===== src/rtl/button_debounce.sv =====
// Four-channel push-button conditioner: sync, debounce, press/release/hold.
// Ports: clk, rst (sync low), btn1..4 in; state/press/release/hold 1..4 out.

module button_debounce_chan #(
  parameter int DEBOUNCE_CYCLES = 250000,
  parameter int LONG_CYCLES     = 25000000,
  parameter bit ACTIVE_LOW      = 1'b1
) (
  input  logic clk,
  input  logic rst,
  input  logic pin,
  output logic state,
  output logic press,
  output logic rls,
  output logic hold
);

  localparam int DW =
    (DEBOUNCE_CYCLES > 1) ? $clog2(DEBOUNCE_CYCLES) : 1;
  localparam int HW =
    (LONG_CYCLES > 1) ? $clog2(LONG_CYCLES) : 1;
  localparam logic [DW-1:0] DMAX = DW'(DEBOUNCE_CYCLES - 1);
  localparam logic [HW-1:0] HMAX = HW'(LONG_CYCLES - 1);

  typedef enum logic [1:0] {
    IDLE,
    PRESSED,
    HELD
  } st_t;

  st_t           st;
  st_t           st_n;
  logic          p;
  logic          s1;
  logic          s2;
  logic [DW-1:0] dcnt;
  logic [DW-1:0] dcnt_n;
  logic [HW-1:0] hcnt;
  logic [HW-1:0] hcnt_n;
  logic          lvl;
  logic          diff;
  logic          accept;
  logic          acc_p;
  logic          acc_r;
  logic          press_n;
  logic          rls_n;
  logic          hold_n;

  assign p     = ACTIVE_LOW ? ~pin : pin;
  assign lvl   = (st != IDLE);
  assign state = lvl;

  always_comb begin
    diff    = (s2 != lvl);
    accept  = diff && (dcnt == DMAX);
    acc_p   = accept & s2;
    acc_r   = accept & ~s2;
    dcnt_n  = (diff && !accept) ? dcnt + 1'b1 : '0;
    st_n    = st;
    hcnt_n  = hcnt;
    press_n = 1'b0;
    rls_n   = 1'b0;
    hold_n  = 1'b0;
    unique case (st)
      IDLE: begin
        if (acc_p) begin
          st_n    = PRESSED;
          press_n = 1'b1;
          hcnt_n  = '0;
        end
      end
      PRESSED: begin
        // a release on the threshold edge beats hold
        if (acc_r) begin
          st_n   = IDLE;
          rls_n  = 1'b1;
          hcnt_n = '0;
        end else if (hcnt == HMAX) begin
          st_n   = HELD;
          hold_n = 1'b1;
        end else begin
          hcnt_n = hcnt + 1'b1;
        end
      end
      HELD: begin
        if (acc_r) begin
          st_n   = IDLE;
          rls_n  = 1'b1;
          hcnt_n = '0;
        end
      end
      default: begin
        st_n   = IDLE;
        hcnt_n = '0;
      end
    endcase
  end

  always_ff @(posedge clk) begin
    if (!rst) begin
      s1    <= 1'b0;
      s2    <= 1'b0;
      st    <= IDLE;
      dcnt  <= '0;
      hcnt  <= '0;
      press <= 1'b0;
      rls   <= 1'b0;
      hold  <= 1'b0;
    end else begin
      s1    <= p;
      s2    <= s1;
      st    <= st_n;
      dcnt  <= dcnt_n;
      hcnt  <= hcnt_n;
      press <= press_n;
      rls   <= rls_n;
      hold  <= hold_n;
    end
  end

endmodule

module button_debounce #(
  parameter int DEBOUNCE_CYCLES = 250000,
  parameter int LONG_CYCLES     = 25000000,
  parameter bit ACTIVE_LOW      = 1'b1
) (
  input  logic clk,
  input  logic rst,
  input  logic btn1,
  input  logic btn2,
  input  logic btn3,
  input  logic btn4,
  output logic state1,
  output logic state2,
  output logic state3,
  output logic state4,
  output logic press1,
  output logic press2,
  output logic press3,
  output logic press4,
  output logic release1,
  output logic release2,
  output logic release3,
  output logic release4,
  output logic hold1,
  output logic hold2,
  output logic hold3,
  output logic hold4
);

  logic [3:0] pins;
  logic [3:0] st;
  logic [3:0] pr;
  logic [3:0] rl;
  logic [3:0] hd;

  assign pins = {btn4, btn3, btn2, btn1};

  for (genvar i = 0; i < 4; i++) begin : g_ch
    button_debounce_chan #(
      .DEBOUNCE_CYCLES(DEBOUNCE_CYCLES),
      .LONG_CYCLES    (LONG_CYCLES),
      .ACTIVE_LOW     (ACTIVE_LOW)
    ) u_ch (
      .clk  (clk),
      .rst  (rst),
      .pin  (pins[i]),
      .state(st[i]),
      .press(pr[i]),
      .rls  (rl[i]),
      .hold (hd[i])
    );
  end

  assign {state4, state3, state2, state1} = st;
  assign {press4, press3, press2, press1} = pr;
  assign {release4, release3, release2, release1} = rl;
  assign {hold4, hold3, hold2, hold1} = hd;

endmodule


===== config.mk =====
export PLATFORM = ihp-sg13g2
export DESIGN_NAME = button_debounce
export DESIGN_NICKNAME = d
export VERILOG_FILES = /design/src/rtl/button_debounce.sv
export SDC_FILE = /design/constraint.sdc
export NUM_CORES = 1
export LEC_CHECK = 0
export BUFFER_PORTS_ARGS = -buffer_cell sg13g2_buf_4
export CAP_MARGIN = 30
export CORE_UTILIZATION = 60
export CTS_BUF_LIST = sg13g2_buf_4 sg13g2_buf_8
export DETAILED_ROUTE_END_ITERATION = 6
export PLACE_DENSITY = 0.77
export SETUP_SLACK_MARGIN = 0.5
export SLEW_MARGIN = 30
export SYNTH_ARGS = -nofsm -noshare
export SYNTH_HDL_FRONTEND = slang
export SYNTH_HIERARCHICAL = 1
export SYNTH_SLANG_ARGS = --single-unit

===== constraint.sdc =====
create_clock -name clk -period 4.3 [get_ports clk]
set_input_delay 0.645 -clock clk [delete_from_list [all_inputs] [get_ports clk]]
set_output_delay 0.645 -clock clk [all_outputs]
set_load 0.02 [all_outputs]

==> summary.txt, run 1 <==
Route
  – Pre-Repair DR Iteration Count: 4
  – Wire length on Metal4: 816 µm
  – DR iter-0 viols: 536
  – Drt drc: 0
  – Metal2 wire length: 16200 µm
  – Post-route ant nets: 0
  – Detailed-route via count: 8652
  – Drt via density: 5.71
  – DR WL/cell: 19.1 µm
  – WL final: 28900 µm
  – Metal3 wire length: 11900 µm

Layout
  – # nets final: 1515
  – Area added between synthesis and finish: 13.8%
  – Ant. Diodes: 0
  – Final Non-Filler Cells: 1515
  – Layout cell share with drive strength beyond 1: 6.40%
  – Most frequent cells in the layout: dfrbpq_1, tiehi, nor2_1

Pwr
  – Total Power: 3.94 mW
  – Pwr Density: 170 nW/µm²
  – P_leak: 745 nW
  – Max VDD drop: 2050 µV

Place
  – Final RePlAce weighted congestion: 0.465
  – Port bufs: 21
  – Dpl hpwl: 21100 µm
  – Dpl cells: 1458

Clocking
  – CTS sink cnt: 200
  – Clk Latency, worst-skew pair: 310 ps
  – CTS tree: done
  – Clock Path Buffers: 3
  – Cts repair resizes: 0
  – CTS Hold Bufs: 0
  – Clock slew at reported path FFs: 30 ps
  – Post-CTS setup buffers: 0
  – Num CTS Buffers: 49
  – Root Buffer: buf_8
  – H-tree level count: 5

Timing
  – Hold Vio Cnt, Final: 0
  – Final period util: 49.0%
  – Pins over their fanout limit: 1
  – Final setup viols: 0
  – Setup Skew: 7.79 ps
  – Hold Slack: 260 ps
  – Final Slew Violations: 0
  – Relative slew slack: 72.6%
  – Slew @ Worst Pin: 686 ps
  – RSZ-0062 raised after global routing: no
  – TNS Setup: 0 ps
  – FMAX: 474 MHz
  – Minimum clock period: 2110 ps

GRT
  – First-pass GRT wire length: 48900 µm
  – Global Route Usage Sum: 8.14%
  – Vias in the first global route: 8593
  – Gr ovfl total: 0
  – Initial antenna violation count: 0
  – Largest net degree at the start of global routing: 17

Synthesis
  – Predominant post-synthesis flop cell: dfrbpq_1
  – Netlist cell types: 37
  – FF+latch count, synth: 200
  – Yosys warns: 7
  – Syn avg cell area: 16.4 µm²
  – Mapped Cells: 1241
  – Register area share after synthesis: 48.1%
  – Post-Syn Area: 20300 µm²

Worst setup path
  – Startpoint Class: flip-flop
  – Crit Path Max Fanout: 8
  – Worst Setup End Kind: flip-flop
  – Setup slack, reg-to-reg: 2190 ps
  – R2R Path End: g_ch[3].u_ch/hcnt[20]
  – Reg2Reg Depth: 8
  – Critical Path RT: 4480 ps
  – Launch point of the worst reg-to-reg path: g_ch[3].u_ch/hcnt[18]
  – Data arrival time of the worst path: 2290 ps
  – WS Path Type: reg -> reg

Hold path
  – Hold Path Depth: 1
  – Min-Delay Path Class: reg -> reg
  – Min-delay src: g_ch[2].u_ch/s1
  – Worst Hold Endpoint: g_ch[2].u_ch/s2

Floorplan
  – Die area: 48000 µm²
  – IO Pins: 22
  – Die H: 219 µm
  – TAP cells: 0
  – CORE AREA: 33400 µm²
  – Std cell rows: 48
  – Initial Util: 61.0%
  – Die width: 219 µm

Status
  – Run status: finished, violations left
  – Failing checks: fanout limit

Job
  – Max cap viols: 0
## final cells by class
cell class | count | area (µm²)
fillers | 1572 | 10200
repair buffers | 75 | 697
inverters | 60 | 327
flip-flops and latches | 200 | 9800
clock inverters | 8 | 43.5
clock buffers | 49 | 1160
tie cells | 200 | 1450
multi-input cells | 923 | 9690
## logic make-up (layout without fill, tap and decap cells)
kind of cell,Yosys count,after routing,synth area share (%)
compound gates,149,149,7.49
xor+xnor,83,83,5.92
buf+inv,114,192,4.11
flops,200,200,48.1
mux,70,70,6.24
other cells,4,200,0.143
simple gates,621,621,27.9
## registers in the layout, indices dropped and copies added, names as in the netlist
signal / flops
g_ch.u_ch/hcnt: 100
g_ch.u_ch/dcnt: 72
g_ch.u_ch/st: 8
g_ch.u_ch/hold: 4
g_ch.u_ch/press: 4
g_ch.u_ch/rls: 4
g_ch.u_ch/s1: 4
g_ch.u_ch/s2: 4
## worst max-delay path by stage
stage	start	endpoint	slack, ps	cells past startpoint
global placement	rst	g_ch[1].u_ch/hcnt[11]	2030	11
floorplan	g_ch[3].u_ch/hcnt[1]	g_ch[3].u_ch/hcnt[5]	2800	8
CTS	g_ch[3].u_ch/hcnt[0]	g_ch[3].u_ch/hcnt[20]	2190	8
global route	g_ch[3].u_ch/hcnt[0]	g_ch[3].u_ch/hcnt[20]	2010	8
finish	g_ch[3].u_ch/hcnt[18]	g_ch[3].u_ch/hcnt[20]	2190	8
detailed placement	rst	g_ch[1].u_ch/hcnt[11]	1920	11
## metal layers
| metal | global-route usage (%) | part of all wire, % | vias to the layer above |
|---|---|---|---|
| Metal4 | 0.0641 | 2.8 | 0 |
| Metal5 | 0 | 0 | - |
| Metal1 | - | - | 4736 |
| Metal2 | 21.5 | 56 | 3729 |
| Metal3 | 12.0 | 41 | 187 |
## through the flow
stage	instance area, µm²	utilization (%)	setup WS, ps
after global placement	22000	65.8	2030
final	23200	69.4	2190
after floorplan	21800	-	2800
after CTS	23200	69.4	2190
after detailed placement	22000	65.8	1920
after global routing	23200	69.4	2010
## synthesized netlist by cell type (4+ instances only)
library cell | count | area share, %
dfrbpq_1 | 200 | 48
nor2_1 | 132 | 4.7
and2_1 | 94 | 4.2
a21oi_1 | 89 | 4.0
nor2b_1 | 74 | 3.3
mux2_1 | 70 | 6.2
nand2_1 | 67 | 2.4
inv_1 | 60 | 1.6
nand3_1 | 57 | 2.5
nand4_1 | 51 | 2.7
xor2_1 | 42 | 3.0
xnor2_1 | 41 | 2.9
nor4_1 | 33 | 1.8
buf_1 | 32 | 1.1
o21ai_1 | 24 | 1.1
nand2b_1 | 22 | 0.98
or2_1 | 22 | 0.98
and4_1 | 19 | 1.4
nor3_1 | 17 | 0.76
buf_2 | 16 | 0.71
a21oi_2 | 15 | 1.1
a21o_1 | 13 | 0.81
and3_1 | 10 | 0.62
a221oi_1 | 8 | 0.57
or3_1 | 7 | 0.44
buf_8 | 5 | 0.58
nor4_2 | 4 | 0.43
tiehi | 4 | 0.14
## critical path, stage by stage, from the launching register on
cell and delay, ps:
dfrbpq_1 220, and3_1 140, nand3_1 190, or4_1 300, o21ai_1 430, buf_1 320, a21oi_2 170, a21o_1 150
a21oi_1 60
## where the power goes
group / switching (mW) / internal, mW / total [mW]
logic: 0.0476 / 0.0202 / 0.0679
clock network: 0.505 / 0.840 / 1.35
registers: 0.00251 / 2.52 / 2.53
Power figures use the tool's default switching activity.
==> run 2: changes to the inputs <==
ABC_AREA = 1   (was not set)
CORE_UTILIZATION = 57   (was 60)
clock period = 1.7 ns   (was 4.3 ns; I/O delays follow)
==> run 2 against run 1 <==
The flow finishes with violations (fanout limit, setup timing). Synthesized area decreased by 10%. Hold slack got worse by 190 ps. Clock skew increased by 1.7 ps. Fmax increased by 18%. First-iteration DRC count increased by 87%. Non-clock buffer count increased by 377. Critical path depth increased by 8. Global-route usage increased by 1.9 points. Highest routed layer is now Metal5.
==> summary.txt, run 2 <==
Clocking
  – CTS sink cnt: 200
  – Clock Path Buffers: 3
  – Num CTS Buffers: 49
  – CTS Hold Bufs: 0
  – Root Buffer: buf_8
  – H-tree level count: 5
  – Clock slew at reported path FFs: 30 ps
  – CTS tree: done
  – Clk Latency, worst-skew pair: 310 ps

Job
  – Max cap viols: 0

Layout
  – Final Non-Filler Cells: 1902
  – Largest register FFs: 100
  – Most frequent cells in the layout: buf_1, tiehi, dfrbpq_1
  – Biggest register: g_ch.u_ch/hcnt
  – Ant. Diodes: 0
  – Most common cell after layout, fill and taps aside: buf_1
  – Layout cell share with drive strength beyond 1: 30.9%
  – Biggest registers after layout: g_ch.u_ch/hcnt (100), g_ch.u_ch/dcnt (72), g_ch.u_ch/st (8)
  – Area added between synthesis and finish: 45.2%
  – # nets final: 1899

Place
  – Port bufs: 21
  – Final RePlAce weighted congestion: 0.467
  – Dpl hpwl: 19900 µm
  – DP Worst Slack: 3.49 ps
  – Dpl cells: 1461

Timing
  – TNS Setup: -239 ps
  – RSZ-0062 raised after global routing: yes
  – Final setup viols: 6
  – Minimum clock period: 1790 ps
  – Slew @ Worst Pin: 361 ps
  – Relative slew slack: 85.6%
  – Hold Vio Cnt, Final: 0
  – Hold Slack: 68.3 ps
  – Post-route worst setup slack: -89.8 ps
  – Setup Skew: 9.52 ps
  – Final period util: 105%
  – Final Slew Violations: 0
  – Pins over their fanout limit: 1
  – FMAX: 559 MHz

Synthesis
  – Top post-synthesis cells by count: dfrbpq_1, nor2_1, inv_1
  – Predominant post-synthesis flop cell: dfrbpq_1
  – Syn avg cell area: 15.1 µm²
  – Mapped Cells: 1211
  – FF+latch count, synth: 200
  – Post-Syn Area: 18300 µm²
  – Area contributors post-synth: dfrbpq_1, nor2_1, nor3_1
  – Area leader, netlist: dfrbpq_1
  – Netlist cell types: 35
  – Register area share after synthesis: 53.7%
  – Top-count cell post-synth: dfrbpq_1
  – Share of the synthesized area in the top cell type: 53.7%
  – Yosys warns: 7

GRT
  – Vias in the first global route: 9539
  – First-pass GRT wire length: 56400 µm
  – Global Route Usage Sum: 10.1%
  – Initial antenna violation count: 0
  – Largest net degree at the start of global routing: 17
  – Gr ovfl total: 0

Worst setup path
  – Reg2Reg Depth: 16
  – Setup slack, reg-to-reg: -90 ps
  – Crit Path Max Fanout: 4
  – WP buf/inv: 12
  – Cell family contributing the most delay on the critical path: buffers and inverters
  – Worst-path cell chain: inv_1 -> nand4_1 -> nor3_2 -> nand3_1 -> buf_1 -> buf_1 -> buf_1 -> buf_1 -> buf_1 -> buf_1 -> buf_1 -> buf_1 -> buf_1 -> buf_1 -> buf_1 -> nor2_1
  – Critical Path Slowest Stage Cell: nand4_1
  – CP dominant cell by count: buf_1
  – Crit. Startpoint: g_ch[2].u_ch/dcnt[11]
  – Critical Path RT: 1880 ps
  – Startpoint Class: flip-flop
  – Data arrival time of the worst path: 1970 ps
  – Worst Setup End Kind: flip-flop
  – R2R Path End: g_ch[2].u_ch/rls
  – Peak per-stage delay on the critical path: 230 ps
  – WS Path Type: reg -> reg
  – Launch point of the worst reg-to-reg path: g_ch[2].u_ch/dcnt[11]

Hold path
  – Hold Path Depth: 2
  – Min-Delay Path Class: in -> reg
  – Worst Hold Endpoint: g_ch[2].u_ch/s1
  – Min-delay src: btn3

Pwr
  – Pwr Density: 380 nW/µm²
  – Max VDD drop: 5810 µV
  – P_leak: 507 nW
  – Total Power: 10.1 mW

Floorplan
  – Die H: 214 µm
  – TAP cells: 0
  – CORE AREA: 31000 µm²
  – Initial Util: 58.8%
  – Die width: 214 µm
  – Die area: 45800 µm²
  – Std cell rows: 46
  – IO Pins: 22

Route
  – Pre-Repair DR Iteration Count: 5
  – Wire length on Metal4: 4750 µm
  – WL final: 43400 µm
  – DR iter-0 viols: 1002
  – Metal2 wire length: 23500 µm
  – Metal3 wire length: 15100 µm
  – DR WL/cell: 22.8 µm
  – Detailed-route via count: 11100
  – Post-route ant nets: 0
  – Drt via density: 5.84
  – Drt drc: 0

Status
  – Run status: finished, violations left
  – Failing checks: fanout limit, setup timing
run 2: through the flow:
| stage | util [%] | area [µm²] |
|---|---|---|
| after CTS | 78.6 | 24400 |
| after floorplan | - | 19900 |
| after global routing | 85.4 | 26500 |
| after global placement | 65.6 | 20400 |
| final | 85.4 | 26500 |
| after detailed placement | 65.6 | 20400 |
run 2: metal layers:
layer	GRT usage [%]	vias up	part of all wire [%]
Metal3	13.6	730	35
Metal4	0.386	12	11
Metal1	-	5310	-
Metal5	0	-	0.20
Metal2	27.8	5049	54
run 2: report_power, final:
| group | total (mW) | internal [mW] | switching [mW] |
|---|---|---|---|
| Clock | 3.48 | 2.13 | 1.35 |
| Sequential | 6.39 | 6.39 | 0.00348 |
| Combinational | 0.196 | 0.0565 | 0.139 |
run 2: cell families (layout without fill, tap and decap cells):
logic type | Yosys count | after routing | synth area share (%)
xor gates and xnor gates | 10 | 10 | 0.795
buffers and inverters | 192 | 687 | 6.48
and+or+nand+nor | 694 | 694 | 33.2
AOI/OAI and AO/OA | 111 | 111 | 5.72
other | 4 | 200 | 0.159
DFF | 200 | 200 | 53.7
run 2: area by class of cell:
class / instances / area (µm²)
Sequential cell: 200 / 9890
Multi-Input combinational cell: 815 / 8610
Fill cell: 931 / 4540
Timing Repair Buffer: 452 / 4230
Tie cell: 200 / 1450
Clock buffer: 49 / 1160
Inverter: 175 / 1110
Clock inverter: 11 / 59.9
run 2: how the worst max path moves through the flow:
stage | cells past startpoint | slack [ps] | end
after floorplan | 11 | 260 | g_ch[0].u_ch/hcnt[24]
after global placement | 13 | 80 | g_ch[0].u_ch/hcnt[7]
after detailed placement | 13 | 3 | g_ch[0].u_ch/hcnt[7]
after CTS | 12 | 160 | g_ch[1].u_ch/hcnt[4]
after global routing | 10 | -150 | g_ch[0].u_ch/dcnt[17]
final | 16 | -90 | g_ch[2].u_ch/rls
run 2: worst register-to-register path, stage by stage, from the launching register on:
cell	delay [ps]
dfrbpq_2	200
inv_1	100
nand4_1	230
nor3_2	140
nand3_1	120
buf_1	100
buf_1	70
buf_1	70
buf_1	60
buf_1	60
buf_1	70
buf_1	70
buf_1	70
buf_1	60
buf_1	70
buf_1	80
nor2_1	70
run 2: timing repair:
item / 4_1_cts / 5_1_grt
gates resized for setup: 188 / 259
pin swaps: 97 / 146
endpoints found under the setup margin: 144 / 174
setup buffers: 259 / 122
==> run 3: changes to the inputs <==
CORE_UTILIZATION = 31   (was 57)
CTS_CLUSTER_SIZE = 5   (was not set)
PLACE_DENSITY = not set   (was 0.77)
PLACE_DENSITY_LB_ADDON = 0.1   (was not set)
==> run 3 against run 2 <==
The flow finishes with violations (fanout limit). Core utilization fell by 39 points. Critical path depth decreased by 1. Count of clock-buffer cells in the layout stayed put. Critical path type unchanged. Highest routed layer is now Metal4.
==> summary.txt, run 3 (same netlist as run 2, synthesis figures left out) <==
Floorplan
  – Initial Util: 31.6%
  – TAP cells: 0
  – IO Pins: 22
  – Die area: 77100 µm²
  – Die width: 278 µm
  – Std cell rows: 63
  – CORE AREA: 57700 µm²
  – Die H: 278 µm

Clocking
  – Clk Latency, worst-skew pair: 310 ps
  – Root Buffer: buf_8
  – Num CTS Buffers: 49
  – CTS Hold Bufs: 0
  – CTS tree: done
  – H-tree level count: 5
  – Clock slew at reported path FFs: 30 ps
  – CTS sink cnt: 200
  – Clock Path Buffers: 3

Route
  – Post-route ant nets: 0
  – Metal3 wire length: 13800 µm
  – WL final: 34000 µm
  – DR iter-0 viols: 399
  – Pre-Repair DR Iteration Count: 5
  – DR WL/cell: 17.9 µm
  – Detailed-route via count: 9504
  – Drt via density: 5.02
  – Metal2 wire length: 19100 µm
  – Wire length on Metal4: 1010 µm
  – Drt drc: 0

Worst setup path
  – Startpoint Class: flip-flop
  – Worst-path cell chain: nand2_1 -> nor3_1 -> nand3_1 -> buf_1 -> buf_1 -> buf_1 -> buf_1 -> buf_1 -> buf_1 -> buf_1 -> buf_1 -> buf_2 -> nor3_2 -> nor2_2 -> nor3_2
  – Critical Path Slowest Stage Cell: dfrbpq_1
  – Data arrival time of the worst path: 1730 ps
  – WP buf/inv: 9
  – WS Path Type: reg -> reg
  – CP dominant cell by count: buf_1
  – Peak per-stage delay on the critical path: 220 ps
  – Worst Setup End Kind: flip-flop
  – Cell family contributing the most delay on the critical path: simple AND/OR/NAND/NOR gates
  – Crit Path Max Fanout: 5
  – Critical Path RT: 1880 ps

Pwr
  – Pwr Density: 379 nW/µm²
  – Max VDD drop: 4670 µV
  – Total Power: 10.1 mW
  – P_leak: 2070 nW

Status
  – Run status: finished, violations left
  – Failing checks: fanout limit

Layout
  – Biggest registers after layout: g_ch.u_ch/hcnt (100), g_ch.u_ch/dcnt (72), g_ch.u_ch/st (8)
  – Most common cell after layout, fill and taps aside: buf_1
  – Most frequent cells in the layout: buf_1, tiehi, dfrbpq_1
  – Area added between synthesis and finish: 45.5%
  – Ant. Diodes: 0
  – Biggest register: g_ch.u_ch/hcnt
  – Layout cell share with drive strength beyond 1: 30.8%
  – Largest register FFs: 100
  – # nets final: 1889

Timing
  – RSZ-0062 raised after global routing: yes
  – Final Slew Violations: 0
  – Hold Vio Cnt, Final: 0
  – Minimum clock period: 1560 ps
  – Slew @ Worst Pin: 284 ps
  – Final setup viols: 0
  – Final period util: 91.6%
  – Relative slew slack: 88.7%
  – Setup Skew: 6.12 ps
  – FMAX: 642 MHz
  – Pins over their fanout limit: 1
  – TNS Setup: 0 ps

GRT
  – Vias in the first global route: 9451
  – Gr ovfl total: 0
  – Largest net degree at the start of global routing: 17
  – Global Route Usage Sum: 5.65%
  – Initial antenna violation count: 0
  – First-pass GRT wire length: 53900 µm

Place
  – Port bufs: 21
  – Final RePlAce weighted congestion: 0.447
  – Dpl hpwl: 20700 µm

Job
  – Max cap viols: 0

Hold path
  – Min-Delay Path Class: in -> reg
-- run 3: changes by cell type in the layout (fill, tap and decap cells not counted), moves of 4 or more --
cell / delta
buf_8: +5
buf_1: -14
inv_1: +5
nor2_2: -5
nor2_1: +5
nor3_2: -6
a21oi_1: -4
a21oi_2: +4
nor3_1: +6
-- run 3: layout make-up --
type | count | area, µm²
fill | 3549 | 31200
sequential | 200 | 9890
multi-input combinational | 815 | 8600
timing repair buffer | 442 | 4300
tie | 200 | 1450
clock buffer | 49 | 1160
inverter | 175 | 1100
clock inverter | 11 | 59.9
-- run 3: worst reg2reg max path: stages (launching register included) --
cell and delay (ps):
dfrbpq_1 220, nand2_1 70, nor3_1 130, nand3_1 150, buf_1 100, buf_1 70
buf_1 60, buf_1 60, buf_1 60, buf_1 60, buf_1 60, buf_1 60
buf_2 80, nor3_2 110, nor2_2 60, nor3_2 90
-- run 3: where the power goes --
part / internal [mW] / switching, mW
registers: 6.38 / 0.00273
clock network: 2.13 / 1.37
logic: 0.0525 / 0.124
total: 8.57 / 1.49
-- run 3: layer usage --
metal	global-route usage, %	up-vias	share of wire, %
Metal3	9.06	191	41
Metal4	0.0669	0	3.0
Metal5	0	-	0
Metal2	13.9	4032	56
Metal1	-	5281	-
-- run 3: final timing paths --
| check | startpoint | end | slack (ps) | cells after the start |
|---|---|---|---|---|
| max | g_ch[1].u_ch/hcnt[6] | g_ch[1].u_ch/hcnt[12] | 140 | 15 |
| min | btn2 | g_ch[1].u_ch/s1 | 70 | 2 |
| max reg2reg | g_ch[1].u_ch/hcnt[6] | g_ch[1].u_ch/hcnt[12] | 140 | 15 |
| min reg2reg | g_ch[2].u_ch/s1 | g_ch[2].u_ch/s2 | 250 | 2 |
-- run 3: stage by stage --
stage	instances	setup slack [ps]	cell area [µm²]	hold WS, ps	utilization [%]
final	1892	142	26600	71.3	46.0
after global routing	1892	6.32	26600	25.2	46.0
after CTS	1779	172	24500	39.6	42.5
after detailed placement	1479	1.30	20500	248	35.6
after global placement	1479	39.4	20500	248	35.6
after floorplan	1407	260	19900	239	-
-- run 3: repair_timing --
item	4_1_cts	5_1_grt
resized for setup	189	247
pin swaps	115	145
hold endpoints to repair	0	0
setup buffers	240	113
endpoints found under the setup margin	160	174
gates cloned	0	0
